--- src/rtl/ahb_arbiter_if.sv ---
// AHB arbiter bus bundle: request/lock/transfer inputs and grant/ownership outputs.
// The "slave" modport is the arbiter side; the "master" modport is the requester side.
interface ahb_arbiter_if #(
  parameter int unsigned NUM_MASTERS = 4
);
  localparam int unsigned MASTER_W = (NUM_MASTERS > 1) ? $clog2(NUM_MASTERS) : 1;

  logic [NUM_MASTERS-1:0] HBUSREQ;
  logic [NUM_MASTERS-1:0] HLOCK;
  logic [1:0]             HTRANS;
  logic [2:0]             HBURST;
  logic                   HREADY;
  logic [NUM_MASTERS-1:0] HGRANT;
  logic [MASTER_W-1:0]    HMASTER;
  logic                   HMASTLOCK;

  modport slave (
    input  HBUSREQ, HLOCK, HTRANS, HBURST, HREADY,
    output HGRANT, HMASTER, HMASTLOCK
  );

  modport master (
    output HBUSREQ, HLOCK, HTRANS, HBURST, HREADY,
    input  HGRANT, HMASTER, HMASTLOCK
  );
endinterface

--- src/rtl/ahb_arbiter.sv ---
// AHB bus arbiter: registered one-hot grant, burst/lock tracking, HMASTER/HMASTLOCK.
// Optional feature: define AHB_ARB_ROUND_ROBIN_EN for rotating priority
// (search starts after the last granted master); default is fixed lowest-index priority.
module ahb_arbiter #(
  parameter int unsigned NUM_MASTERS = 4
) (
  input  logic         HCLK,
  input  logic         HRESET,
  ahb_arbiter_if.slave bus
);

  localparam int unsigned MASTER_W = (NUM_MASTERS > 1) ? $clog2(NUM_MASTERS) : 1;
  localparam int unsigned CNT_W    = 5;

  localparam logic [1:0] ST_IDLE  = 2'd0;
  localparam logic [1:0] ST_OWN   = 2'd1;
  localparam logic [1:0] ST_BURST = 2'd2;
  localparam logic [1:0] ST_LOCK  = 2'd3;

  localparam logic [1:0] TR_IDLE   = 2'd0;
  localparam logic [1:0] TR_NONSEQ = 2'd2;
  localparam logic [1:0] TR_SEQ    = 2'd3;

  logic [1:0]             state_q, state_d;
  logic [CNT_W-1:0]       cnt_q, cnt_d;
  logic [NUM_MASTERS-1:0] grant_q, grant_d;
  logic [MASTER_W-1:0]    hmaster_q, hmaster_d;
  logic                   hmastlock_q, hmastlock_d;

  logic [MASTER_W-1:0]    owner_idx;
  logic [MASTER_W-1:0]    win_idx;
  logic                   win_found;
  logic                   arb_en;
  logic [CNT_W-1:0]       burst_last;

  // Index of the currently granted master
  always_comb begin
    owner_idx = '0;
    for (int unsigned i = 0; i < NUM_MASTERS; i++) begin
      if (grant_q[i]) owner_idx = MASTER_W'(i);
    end
  end

  // Beats minus one for fixed-length bursts; zero for SINGLE/INCR
  always_comb begin
    case (bus.HBURST)
      3'd2, 3'd3: burst_last = CNT_W'(3);
      3'd4, 3'd5: burst_last = CNT_W'(7);
      3'd6, 3'd7: burst_last = CNT_W'(15);
      default:    burst_last = '0;
    endcase
  end

`ifdef AHB_ARB_ROUND_ROBIN_EN
  logic [MASTER_W-1:0] ptr_q, ptr_d;
  logic [MASTER_W-1:0] cand;

  // Rotating-priority search starting just after the last winner
  always_comb begin
    win_found = 1'b0;
    win_idx   = '0;
    cand      = '0;
    for (int unsigned k = 0; k < NUM_MASTERS; k++) begin
      cand = MASTER_W'((32'(ptr_q) + 32'd1 + k) % NUM_MASTERS);
      if (!win_found && bus.HBUSREQ[cand]) begin
        win_found = 1'b1;
        win_idx   = cand;
      end
    end
  end

  // Pointer follows every arbitration point that grants a requester
  always_comb begin
    ptr_d = ptr_q;
    if (arb_en && win_found) ptr_d = win_idx;
  end

  // Round-robin pointer register
  always_ff @(posedge HCLK) begin
    if (HRESET) ptr_q <= '0;
    else        ptr_q <= ptr_d;
  end
`else
  // Fixed-priority search: lowest requesting index wins
  always_comb begin
    win_found = |bus.HBUSREQ;
    win_idx   = '0;
    for (int k = int'(NUM_MASTERS) - 1; k >= 0; k--) begin
      if (bus.HBUSREQ[k]) win_idx = MASTER_W'(k);
    end
  end
`endif

  // Next-state, beat counter, grant and address-phase ownership
  always_comb begin
    state_d     = state_q;
    cnt_d       = cnt_q;
    grant_d     = grant_q;
    hmaster_d   = hmaster_q;
    hmastlock_d = hmastlock_q;
    arb_en      = 1'b0;

    if (bus.HREADY) begin
      hmaster_d   = owner_idx;
      hmastlock_d = (state_q == ST_LOCK);

      case (state_q)
        ST_IDLE: arb_en = 1'b1;
        ST_OWN: begin
          if (bus.HTRANS == TR_IDLE || !bus.HBUSREQ[owner_idx]) begin
            arb_en = 1'b1;
          end else if (bus.HTRANS == TR_NONSEQ && burst_last != '0) begin
            state_d = ST_BURST;
            cnt_d   = burst_last;
          end
        end
        ST_BURST: begin
          case (bus.HTRANS)
            TR_IDLE: arb_en = 1'b1;
            TR_SEQ: begin
              cnt_d = cnt_q - CNT_W'(1);
              // Last-beat address phase: hand off early
              if (cnt_q == CNT_W'(1)) arb_en = 1'b1;
            end
            TR_NONSEQ: begin
              cnt_d = burst_last;
              if (burst_last == '0) state_d = ST_OWN;
            end
            default: ;
          endcase
        end
        ST_LOCK: begin
          if (!bus.HLOCK[owner_idx]) state_d = ST_OWN;
        end
        default: state_d = ST_IDLE;
      endcase

      if (arb_en) begin
        cnt_d = '0;
        if (win_found) begin
          grant_d = NUM_MASTERS'(1) << win_idx;
          state_d = bus.HLOCK[win_idx] ? ST_LOCK : ST_OWN;
        end else begin
          grant_d = NUM_MASTERS'(1);
          state_d = ST_IDLE;
        end
      end
    end else if (state_q == ST_IDLE) begin
      // Parked bus may still move its grant during wait states
      grant_d = win_found ? (NUM_MASTERS'(1) << win_idx) : NUM_MASTERS'(1);
    end
  end

  // State and output registers
  always_ff @(posedge HCLK) begin
    if (HRESET) begin
      state_q     <= ST_IDLE;
      cnt_q       <= '0;
      grant_q     <= NUM_MASTERS'(1);
      hmaster_q   <= '0;
      hmastlock_q <= 1'b0;
    end else begin
      state_q     <= state_d;
      cnt_q       <= cnt_d;
      grant_q     <= grant_d;
      hmaster_q   <= hmaster_d;
      hmastlock_q <= hmastlock_d;
    end
  end

  assign bus.HGRANT    = grant_q;
  assign bus.HMASTER   = hmaster_q;
  assign bus.HMASTLOCK = hmastlock_q;

endmodule

--- src/flat_wrapper.sv ---
// flat-port wrapper written by rule: the top's interface ports become plain ports
module ahb_arbiter_flat 
#(
  parameter int unsigned NUM_MASTERS = 4
)
  (HCLK, HRESET, bus_HBUSREQ, bus_HLOCK, bus_HTRANS, bus_HBURST, bus_HREADY, bus_HGRANT, bus_HMASTER, bus_HMASTLOCK);
  ahb_arbiter_if #(.NUM_MASTERS(NUM_MASTERS)) bus_i ();
  input  logic HCLK;
  input  logic HRESET;
  input wire logic [$bits(bus_i.HBUSREQ)-1:0] bus_HBUSREQ;
  input wire logic [$bits(bus_i.HLOCK)-1:0] bus_HLOCK;
  input wire logic [$bits(bus_i.HTRANS)-1:0] bus_HTRANS;
  input wire logic [$bits(bus_i.HBURST)-1:0] bus_HBURST;
  input wire logic [$bits(bus_i.HREADY)-1:0] bus_HREADY;
  output wire logic [$bits(bus_i.HGRANT)-1:0] bus_HGRANT;
  output wire logic [$bits(bus_i.HMASTER)-1:0] bus_HMASTER;
  output wire logic [$bits(bus_i.HMASTLOCK)-1:0] bus_HMASTLOCK;
  assign bus_i.HBUSREQ = bus_HBUSREQ;
  assign bus_i.HLOCK = bus_HLOCK;
  assign bus_i.HTRANS = bus_HTRANS;
  assign bus_i.HBURST = bus_HBURST;
  assign bus_i.HREADY = bus_HREADY;
  assign bus_HGRANT = bus_i.HGRANT;
  assign bus_HMASTER = bus_i.HMASTER;
  assign bus_HMASTLOCK = bus_i.HMASTLOCK;
  ahb_arbiter #(.NUM_MASTERS(NUM_MASTERS)) u_core (.HCLK(HCLK), .HRESET(HRESET), .bus(bus_i));
endmodule
--- config.mk ---
export PLATFORM = asap7
export DESIGN_NAME = ahb_arbiter_flat
export DESIGN_NICKNAME = d
export VERILOG_FILES = /design/src/rtl/ahb_arbiter_if.sv /design/src/rtl/ahb_arbiter.sv /design/src/flat_wrapper.sv
export SDC_FILE = /design/constraint.sdc
export NUM_CORES = 1
export LEC_CHECK = 0
export ABC_AREA = 1
export BUFFER_PORTS_ARGS = -buffer_cell BUFx4_ASAP7_75t_R
export CORE_UTILIZATION = 50
export CORNER = BC
export CTS_BUF_LIST = BUFx8_ASAP7_75t_R
export DETAILED_ROUTE_END_ITERATION = 12
export GPL_TIMING_DRIVEN = 0
export PLACE_DENSITY = 0.73
export RECOVER_POWER = 25
export SETUP_SLACK_MARGIN = 20.0
export SLEW_MARGIN = 20
export SYNTH_ARGS = -nofsm -noshare
export SYNTH_HDL_FRONTEND = slang
export SYNTH_SLANG_ARGS = --single-unit
--- constraint.sdc ---
# times in ps, capacitances in fF
create_clock -name HCLK -period 600 [get_ports HCLK]
set_clock_uncertainty 5 [all_clocks]
set_input_delay 120 -clock HCLK [delete_from_list [all_inputs] [get_ports HCLK]]
set_output_delay 120 -clock HCLK [all_outputs]
set_load 2 [all_outputs]
==> metrics.md, run 1 <==
| Metric | Value |
|---|---|
| Status | `finished, final reports clean` |
| Fin. max-slew vios | `0` |
| Clk pin slew, worst setup/hold paths | `9 ps` |
| Synth area leaders | `DFFHQNx1 20%, OAI21x1 14%, NOR2x1 13%` |
| Sw Share | `0.3712` |
| #FFs+latches synth | `14` |
| CP required | `475 ps` |
| CP cell instances | `INVx2 > BUFx4` |
| Chip Width | `8.434 um` |
| R2R Path Start | `u_core.bus.HGRANT[2]` |
| Kind of critical path | `flop to primary output` |
| Unrepaired setup endpoints after global routing | `false` |
| GR Overflow Total | `0` |
| Cell area after synthesis | `20.70 sq um` |
| First-pass GRT wire length | `667 um` |
| Cell type with the highest aggregate area in the netlist | `DFFHQNx1` |
| Final cycle utilization of the critical path | `0.4110` |
| Residual DRC count | `0` |
| Final setup viols | `0` |
| Clock Power Share | `0.257` |
| Worst Path Arrival | `122 ps` |
| Netlist cell types | `25` |
| Fin crit period | `246.6 ps` |
| Hold Buf Count CTS | `0` |
| Endpoint type of the worst setup path | `primary output` |
| Worst IR drop on VDD | `0.002340 V` |
| Post-synth top flop | `DFFHQNx1` |
| Ant diodes | `0` |
| Post-layout power | `133.8 uW` |
| Initial Util | `0.5232` |
| Least-Margin Pin Slew | `71.92 ps` |
| Slowest cell on the critical path | `DFFHQNx1` |
| Area Growth Syn to Fin | `16.83%` |
| Share of flip-flops with an asynchronous set or reset | `0` |
| Final Hold Viols | `0` |
| Port-buffer cells | `16` |
| Vias in the first global route | `1535` |
| Hold Path Class | `flop to flop` |
| Pwr dens | `5530 nW/um^2` |
| Gate Count Post-Synth | `192` |
| Longest Clk Path Bufs | `2` |
| Critical-path maximum fanout | `6` |
| Die area | `71.13 sq um` |
| Most common cell after layout, fill and taps aside | `INVx1` |
| Vias post-DR | `1532` |
| Logic gate share of total power | `0.423` |
| Crit path from | `u_core.bus.HGRANT[1]` |
| NetSw | `49.66 uW` |
| Post-Syn Area per Cell | `0.1078 sq um` |
| Crit-path max cell delay | `43 ps` |
| CTS Buf Count | `3` |
| Hold_ws | `39.75 ps` |
| MaxCap Viol Count | `0` |
| Int Pwr | `84.09 uW` |
| WL/cell | `1.510 um` |
| Clock latency on the worst-skew pair | `33 ps` |
| Share of layout cells above drive strength 1 | `0.2370` |
| DRT Pass-1 Iters | `2` |
| CP Launch Type | `flop` |
| GPL Wtd Cong | `0.4987` |
| Lkg Pwr | `0.01464 uW` |
| Root Driver | `BUFx8` |
| FP Rows | `23` |
| Fin nets | `229` |
| Largest net degree at the start of global routing | `10` |
| Worst hold start | `u_core.bus.HGRANT[0]` |
| Die height | `8.434 um` |
| Ports | `23` |
| Post_cts resized | `0` |
| Yosys warns | `1` |
| Max_slew headroom | `0.7752` |
| DP Wirelength | `330.3 um` |
| Max Fclk | `4.055 GHz` |
| GRT Total Usage | `0.07424` |
| Total wire length | `388 um` |
| Post-Syn Nets | `208` |
| Sequential power share | `0.320` |
| Clock sink count | `14` |
| Vias per cell | `5.961` |
| Number of nets still failing antenna checks after routing | `0` |
| Commonest non-fill, non-tap cells in the layout | `35 x INVx1, 31 x NOR2x1, 25 x OAI21x1` |
| H-tree Lvls | `1` |
| Initial drt markers | `15` |
| TNS Setup | `0 ps` |
| Core area | `39.57 sq um` |
| Synth top area share | `0.1972` |
| CTS tree | `done` |
| Post-CTS setup buffers | `0` |
| Register area share after synthesis | `0.1972` |
[power groups by stage]
| stage | clock network (uW) | registers [uW] | logic, uW |
|---|---|---|---|
| after floorplan | 0 | 43.3 | 47.4 |
| final | 34.4 | 42.8 | 56.5 |
| after global placement | 0 | 43.6 | 55.5 |
| after global routing | 35.6 | 43.0 | 58.8 |
| after CTS | 34.7 | 42.8 | 56.5 |
| after detailed placement | 0 | 43.6 | 56.2 |
[logic make-up after synthesis]
logic type             synth area share
AND/OR/NAND/NOR                  0.3549
AO/OA/AOI/OAI                    0.3162
buffers and inverters            0.1162
flip-flops                       0.1972
XOR/XNOR                        0.01549
[cells in the mapped netlist (2+ instances only)]
| master | n |
|---|---|
| NAND2x1 | 16 |
| AOI21x1 | 17 |
| NAND2x2 | 2 |
| OR4x1 | 2 |
| INVx2 | 2 |
| AND3x1 | 3 |
| BUFx2 | 3 |
| NOR2x1 | 31 |
| OAI21x1 | 25 |
| OA21x2 | 9 |
| NOR2x2 | 2 |
| DFFHQNx1 | 14 |
| XOR2x2 | 2 |
| NAND3x1 | 10 |
| BUFx3 | 2 |
| AND2x2 | 4 |
| AO21x1 | 7 |
| INVx1 | 34 |
[critical path, delay by kind of cell, from the launching register on]
family	cells	cell delay [ps]
flops	1	43
buf+inv	2	45
[layout make-up]
| type | count | area [sq um] |
|---|---|---|
| tap | 46 | 1.341 |
| fill | 220 | 15.38 |
| clock buffer | 3 | 0.5249 |
| multi-input combinational | 133 | 14.22 |
| inverter | 39 | 1.852 |
| sequential | 14 | 4.082 |
| buffer | 6 | 0.5395 |
| timing repair buffer | 16 | 1.633 |
[through the flow]
stage	cell area [sq um]	cells	setup WS, ps	util
final	24.19	257	353.4	0.6113
after floorplan	20.70	192	328.9	-
after global placement	23.68	254	316.3	0.5984
after CTS	24.20	257	353.5	0.6116
after global routing	24.19	257	350.3	0.6113
after detailed placement	23.68	254	315.2	0.5984
[final timing paths]
kind,end,slack (ps),depth (start not counted)
max,bus_HGRANT[1],353,2
min,u_core.bus.HGRANT[0],40,3
max reg2reg,u_core.cnt_q[3],381,10
min reg2reg,u_core.bus.HGRANT[0],40,3
[routing by layer]
layer | GRT usage | vias up | part of all wire | wire length [um]
M7 | 0 | - | 0 | 0
M6 | 0 | 0 | 0 | 0
M5 | 0.01953 | 0 | 0.034 | 13
M4 | 0.01681 | 15 | 0.082 | 32
M3 | 0.1579 | 76 | 0.49 | 190
M2 | 0.1639 | 794 | 0.39 | 152
M1 | - | 647 | - | -
[state kept, by name (all words and copies together), names as in the netlist]
signal                cells
u_core.bus.HGRANT         4
u_core.bus.HMASTER        2
u_core.bus.HMASTLOCK      1
u_core.cnt_q              5
u_core.state_q            2
No activity file was read; power rests on OpenSTA's default activity.
==> inputs of run 2 (changes only) <==
--- a/config.mk
+++ b/config.mk
@@ -5,14 +5,14 @@
 export SDC_FILE = /design/constraint.sdc
 export NUM_CORES = 1
 export LEC_CHECK = 0
-export ABC_AREA = 1
+export ABC_AREA = 0
 export BUFFER_PORTS_ARGS = -buffer_cell BUFx4_ASAP7_75t_R
 export CORE_UTILIZATION = 50
 export CORNER = BC
 export CTS_BUF_LIST = BUFx8_ASAP7_75t_R
 export DETAILED_ROUTE_END_ITERATION = 12
 export GPL_TIMING_DRIVEN = 0
-export PLACE_DENSITY = 0.73
+export PLACE_DENSITY = 0.77
 export RECOVER_POWER = 25
 export SETUP_SLACK_MARGIN = 20.0
 export SLEW_MARGIN = 20
==> constraint.sdc (replaced) <==
# times in ps, capacitances in fF
create_clock -name HCLK -period 200 [get_ports HCLK]
set_clock_uncertainty 5 [all_clocks]
set_input_delay 40 -clock HCLK [delete_from_list [all_inputs] [get_ports HCLK]]
set_output_delay 40 -clock HCLK [all_outputs]
set_load 2 [all_outputs]
==> metrics.md, run 2 <==
| Metric | Value |
|---|---|
| Status | `finished with violations` |
| Failing checks | `setup timing` |
| XOR/XNOR share of the synthesized area | `0.03036 (+0.01487)` |
| Ports | `23 (unchanged)` |
| DRT Pass-1 Iters | `2 (unchanged)` |
| WL/cell | `1.557 um (+3.1%)` |
| #FFs+latches synth | `14 (unchanged)` |
| Ant diodes | `0 (unchanged)` |
| Fin worst setup slack | `-1.634 ps (-355.0 ps)` |
| Die area | `58.22 sq um (-18%)` |
| DP Wirelength | `234.2 um (-29%)` |
| Lkg Pwr | `0.01346 uW (-8.1%)` |
| Initial Util | `0.5277 (+0.004426)` |
| Gate Count Post-Synth | `134 (-30%)` |
| Cell count after placement | `193 (-24%)` |
| Buf+Inv Stages, Crit Path | `1 (-1)` |
| Root Driver | `BUFx8` |
| MaxCap Viol Count | `0 (unchanged)` |
| Worst path top cell family by delay | `compound AO/OA/AOI/OAI gates` |
| Fin crit period | `201.6 ps` |
| Final cycle utilization of the critical path | `1.008` |
| Core Util, Final | `0.6976 (+0.08630)` |
| Cells on worst reg2reg path | `7 (-3)` |
| Clock latency on the worst-skew pair | `33 ps (about the same)` |
| Hold Path End | `u_core.bus.HGRANT[1]` |
| Top cells by count, synth | `20 x INVx1, 14 x DFFHQNx1, 10 x NAND2x1, 10 x NOR2x1` |
| Residual DRC count | `0 (unchanged)` |
| Yosys warns | `1 (unchanged)` |
| GPL Wtd Cong | `0.4972 (-0.30%)` |
| Least-Margin Pin Slew | `45.03 ps (-26.89 ps)` |
| Pwr dens | `18270 nW/um^2 (+230%)` |
| Port-buffer cells | `19 (+3)` |
| Register area share after synthesis | `0.2576 (+0.06041)` |
| FP Rows | `20 (-13%)` |
| RR Endpoint | `u_core.cnt_q[4]` |
| Die height | `7.630 um (-9.5%)` |
| Vias per cell | `6.467 (+8.5%)` |
| Chip Width | `7.630 um (-9.5%)` |
| # fillers | `173 (-21%)` |
| Total wire length | `327 um (-16%)` |
| Final setup viols | `1 (+1)` |
| GR Overflow Total | `0 (unchanged)` |
| CP Launch Type | `flop` |
| R2R Path Start | `u_core.bus.HGRANT[2]` |
| Vias post-DR | `1358 (-11%)` |
| Largest net degree at the start of global routing | `11 (+1)` |
| Netlist cell types | `27 (+8.0%)` |
| Worst R2R Setup Slack | `-2 ps (-383 ps)` |
| Number of nets still failing antenna checks after routing | `0 (unchanged)` |
| Post-synth top flop | `DFFHQNx1` |
| Unrepaired setup endpoints after global routing | `true` |
| Commonest non-fill, non-tap cells in the layout | `20 x INVx1, 19 x BUFx4, 15 x BUFx3` |
| Kind of critical path | `flop to flop` |
| Crit-path max cell delay | `43 ps (about the same)` |
| Synth top area share | `0.2576 (+0.06041)` |
| Cell type with the highest aggregate area in the netlist | `DFFHQNx1` |
| Placed cell area | `18.95 sq um (-20%)` |
| Post-Syn Area per Cell | `0.1183 sq um (+9.7%)` |
| Vias in the first global route | `1319 (-14%)` |
| Worst hold start | `bus_HBUSREQ[0]` |
| Clock sink count | `14 (unchanged)` |
| Synth area leaders | `DFFHQNx1 26%, INVx1 5.5%, NAND2x1 5.5%` |
| Cell area after synthesis | `15.85 sq um (-23%)` |
| Max_slew headroom | `0.8593 (+0.08404)` |
| Hold Path Class | `input pin to flop` |
| Share of layout cells above drive strength 1 | `0.4471 (+0.2101)` |
| Simple-Gate Fraction of Synth Area | `0.3119 (-0.04306)` |
| Slowest cell on the critical path | `DFFHQNx1` |
| Area Growth Syn to Fin | `32.20%` |
| Core area | `30.03 sq um (-24%)` |
| Longest Clk Path Bufs | `2 (unchanged)` |
| Compound-Gate Fraction of Synth Area | `0.3137 (-0.002490)` |
| Layout Cells excl Fill | `210 (-18%)` |
| Initial drt markers | `32 (+17)` |
| CTS Buf Count | `3 (unchanged)` |
| Fin nets | `187 (-18%)` |
| Worst Path Arrival | `227 ps (+105 ps)` |
| CTS tree | `done` |
| Max reg flops | `5 (unchanged)` |
| CP cell instances | `AND2x2 > OA211x2 > OA31x2 > AO221x1 > BUFx6f > AO21x1 > AO32x1` |
| Most frequent cell after synthesis | `INVx1` |
| Critical-path maximum fanout | `8 (+2)` |
| Adder-Cell Fraction of Synth Area | `0 (unchanged)` |
| Post-Syn Nets | `150 (-28%)` |
| Worst IR drop on VDD | `0.01167 V (+400%)` |
| Hold_ws | `25.88 ps (-13.87 ps)` |
| Most common cell after layout, fill and taps aside | `INVx1` |
| Hold path cells | `3 (unchanged)` |
| GRT Total Usage | `0.07032 (-0.003923)` |
| Biggest register | `u_core.cnt_q` |
| CP required | `225 ps (-250 ps)` |
| Final instance area | `20.95 sq um (-13%)` |
| Share of flip-flops with an asynchronous set or reset | `0 (unchanged)` |
| Max Fclk | `4.959 GHz` |
| Clk pin slew, worst setup/hold paths | `10 ps (about the same)` |
| Fin. max-slew vios | `0 (unchanged)` |
| Largest family of logic cells by synthesized area | `compound AO/OA/AOI/OAI gates` |
| H-tree Lvls | `1 (unchanged)` |
| First-pass GRT wire length | `541 um (-19%)` |
| Endpoint type of the worst setup path | `flop` |
| Final Hold Viols | `0 (unchanged)` |
| Hold Buf Count CTS | `0 (unchanged)` |
[run 2: cell types whose count changed in the layout (fill, tap and decap cells not counted), moves of 5 or more]
cell / change
NOR2x1: -22
OA21x2: -5
NAND2x1: -6
BUFx3: +13
NAND3x1: -10
OA211x2: +6
AOI21x1: -12
INVx1: -15
OAI21x1: -22
[run 2: cells by family (layout without fill, tap and decap cells)]
group           count (synthesis)  in the layout
simple gates                   52             52
flops                          14             14
xor+xnor                        3              3
buf+inv                        26             62
compound gates                 39             39
[run 2: worst min-delay path, delay by kind of cell]
| family | cells | cell delay, ps |
|---|---|---|
| compound gates | 1 | 7 |
| buf+inv | 1 | 14 |
| simple gates | 1 | 13 |
[run 2: worst max path at each step]
stage	cells after the start	endpoint	startpoint	slack, ps
after CTS	7	u_core.cnt_q[4]	u_core.bus.HGRANT[3]	-1
after detailed placement	8	u_core.cnt_q[0]	bus_HBUSREQ[1]	-26
after floorplan	7	u_core.cnt_q[0]	u_core.bus.HGRANT[3]	-8
final	7	u_core.cnt_q[4]	u_core.bus.HGRANT[2]	-2
after global routing	7	u_core.cnt_q[4]	u_core.bus.HGRANT[2]	-4
after global placement	8	u_core.cnt_q[0]	bus_HBUSREQ[1]	-25
[run 2: where the power goes]
group          internal, uW  leakage, uW  total [uW]  switching, uW
Clock                  90.1     0.000609         129           38.8
Combinational          70.0       0.0104         133           63.1
Sequential              117      0.00243         121           4.23
Total                   277       0.0135         383            106
[run 2: per-stage QoR]
step	setup slack, ps	setup TNS (ps)	total power (uW)
6_report	-1.634	-1.634	382.7
5_1_grt	-4.009	-14.83	391.6
4_1_cts	-1.067	-1.364	381.8
3_5_place_dp	-26.03	-185.5	240.3
3_3_place_gp	-25.22	-178.9	239.0
2_1_floorplan	-8.325	-41.64	215.1
[run 2: repair_timing]
item / in CTS / in global routing
endpoints found under the setup margin: 11 / 10
setup buffers: 12 / 1
gates resized for setup: 6 / 0
pin swaps: 7 / 4
[run 2: cell type report]
type	instances	area [sq um]	share of cell area
plain buffers	6	0.5540	0.02644
clock buffers	4	0.6998	0.03340
inverters	20	0.8748	0.04175
multi-input cells	94	10.45	0.4990
flip-flops and latches	14	4.141	0.1976
well taps	40	1.166	0.05567
repair buffers	32	3.062	0.1461
[run 2: layer usage]
metal	routed length [um]	global-route usage	vias up
M7	0	0	-
M1	-	-	548
M3	159	0.1375	69
M2	127	0.1563	723
M6	0	0	0
M4	26	0.02544	18
M5	14	0.02453	0
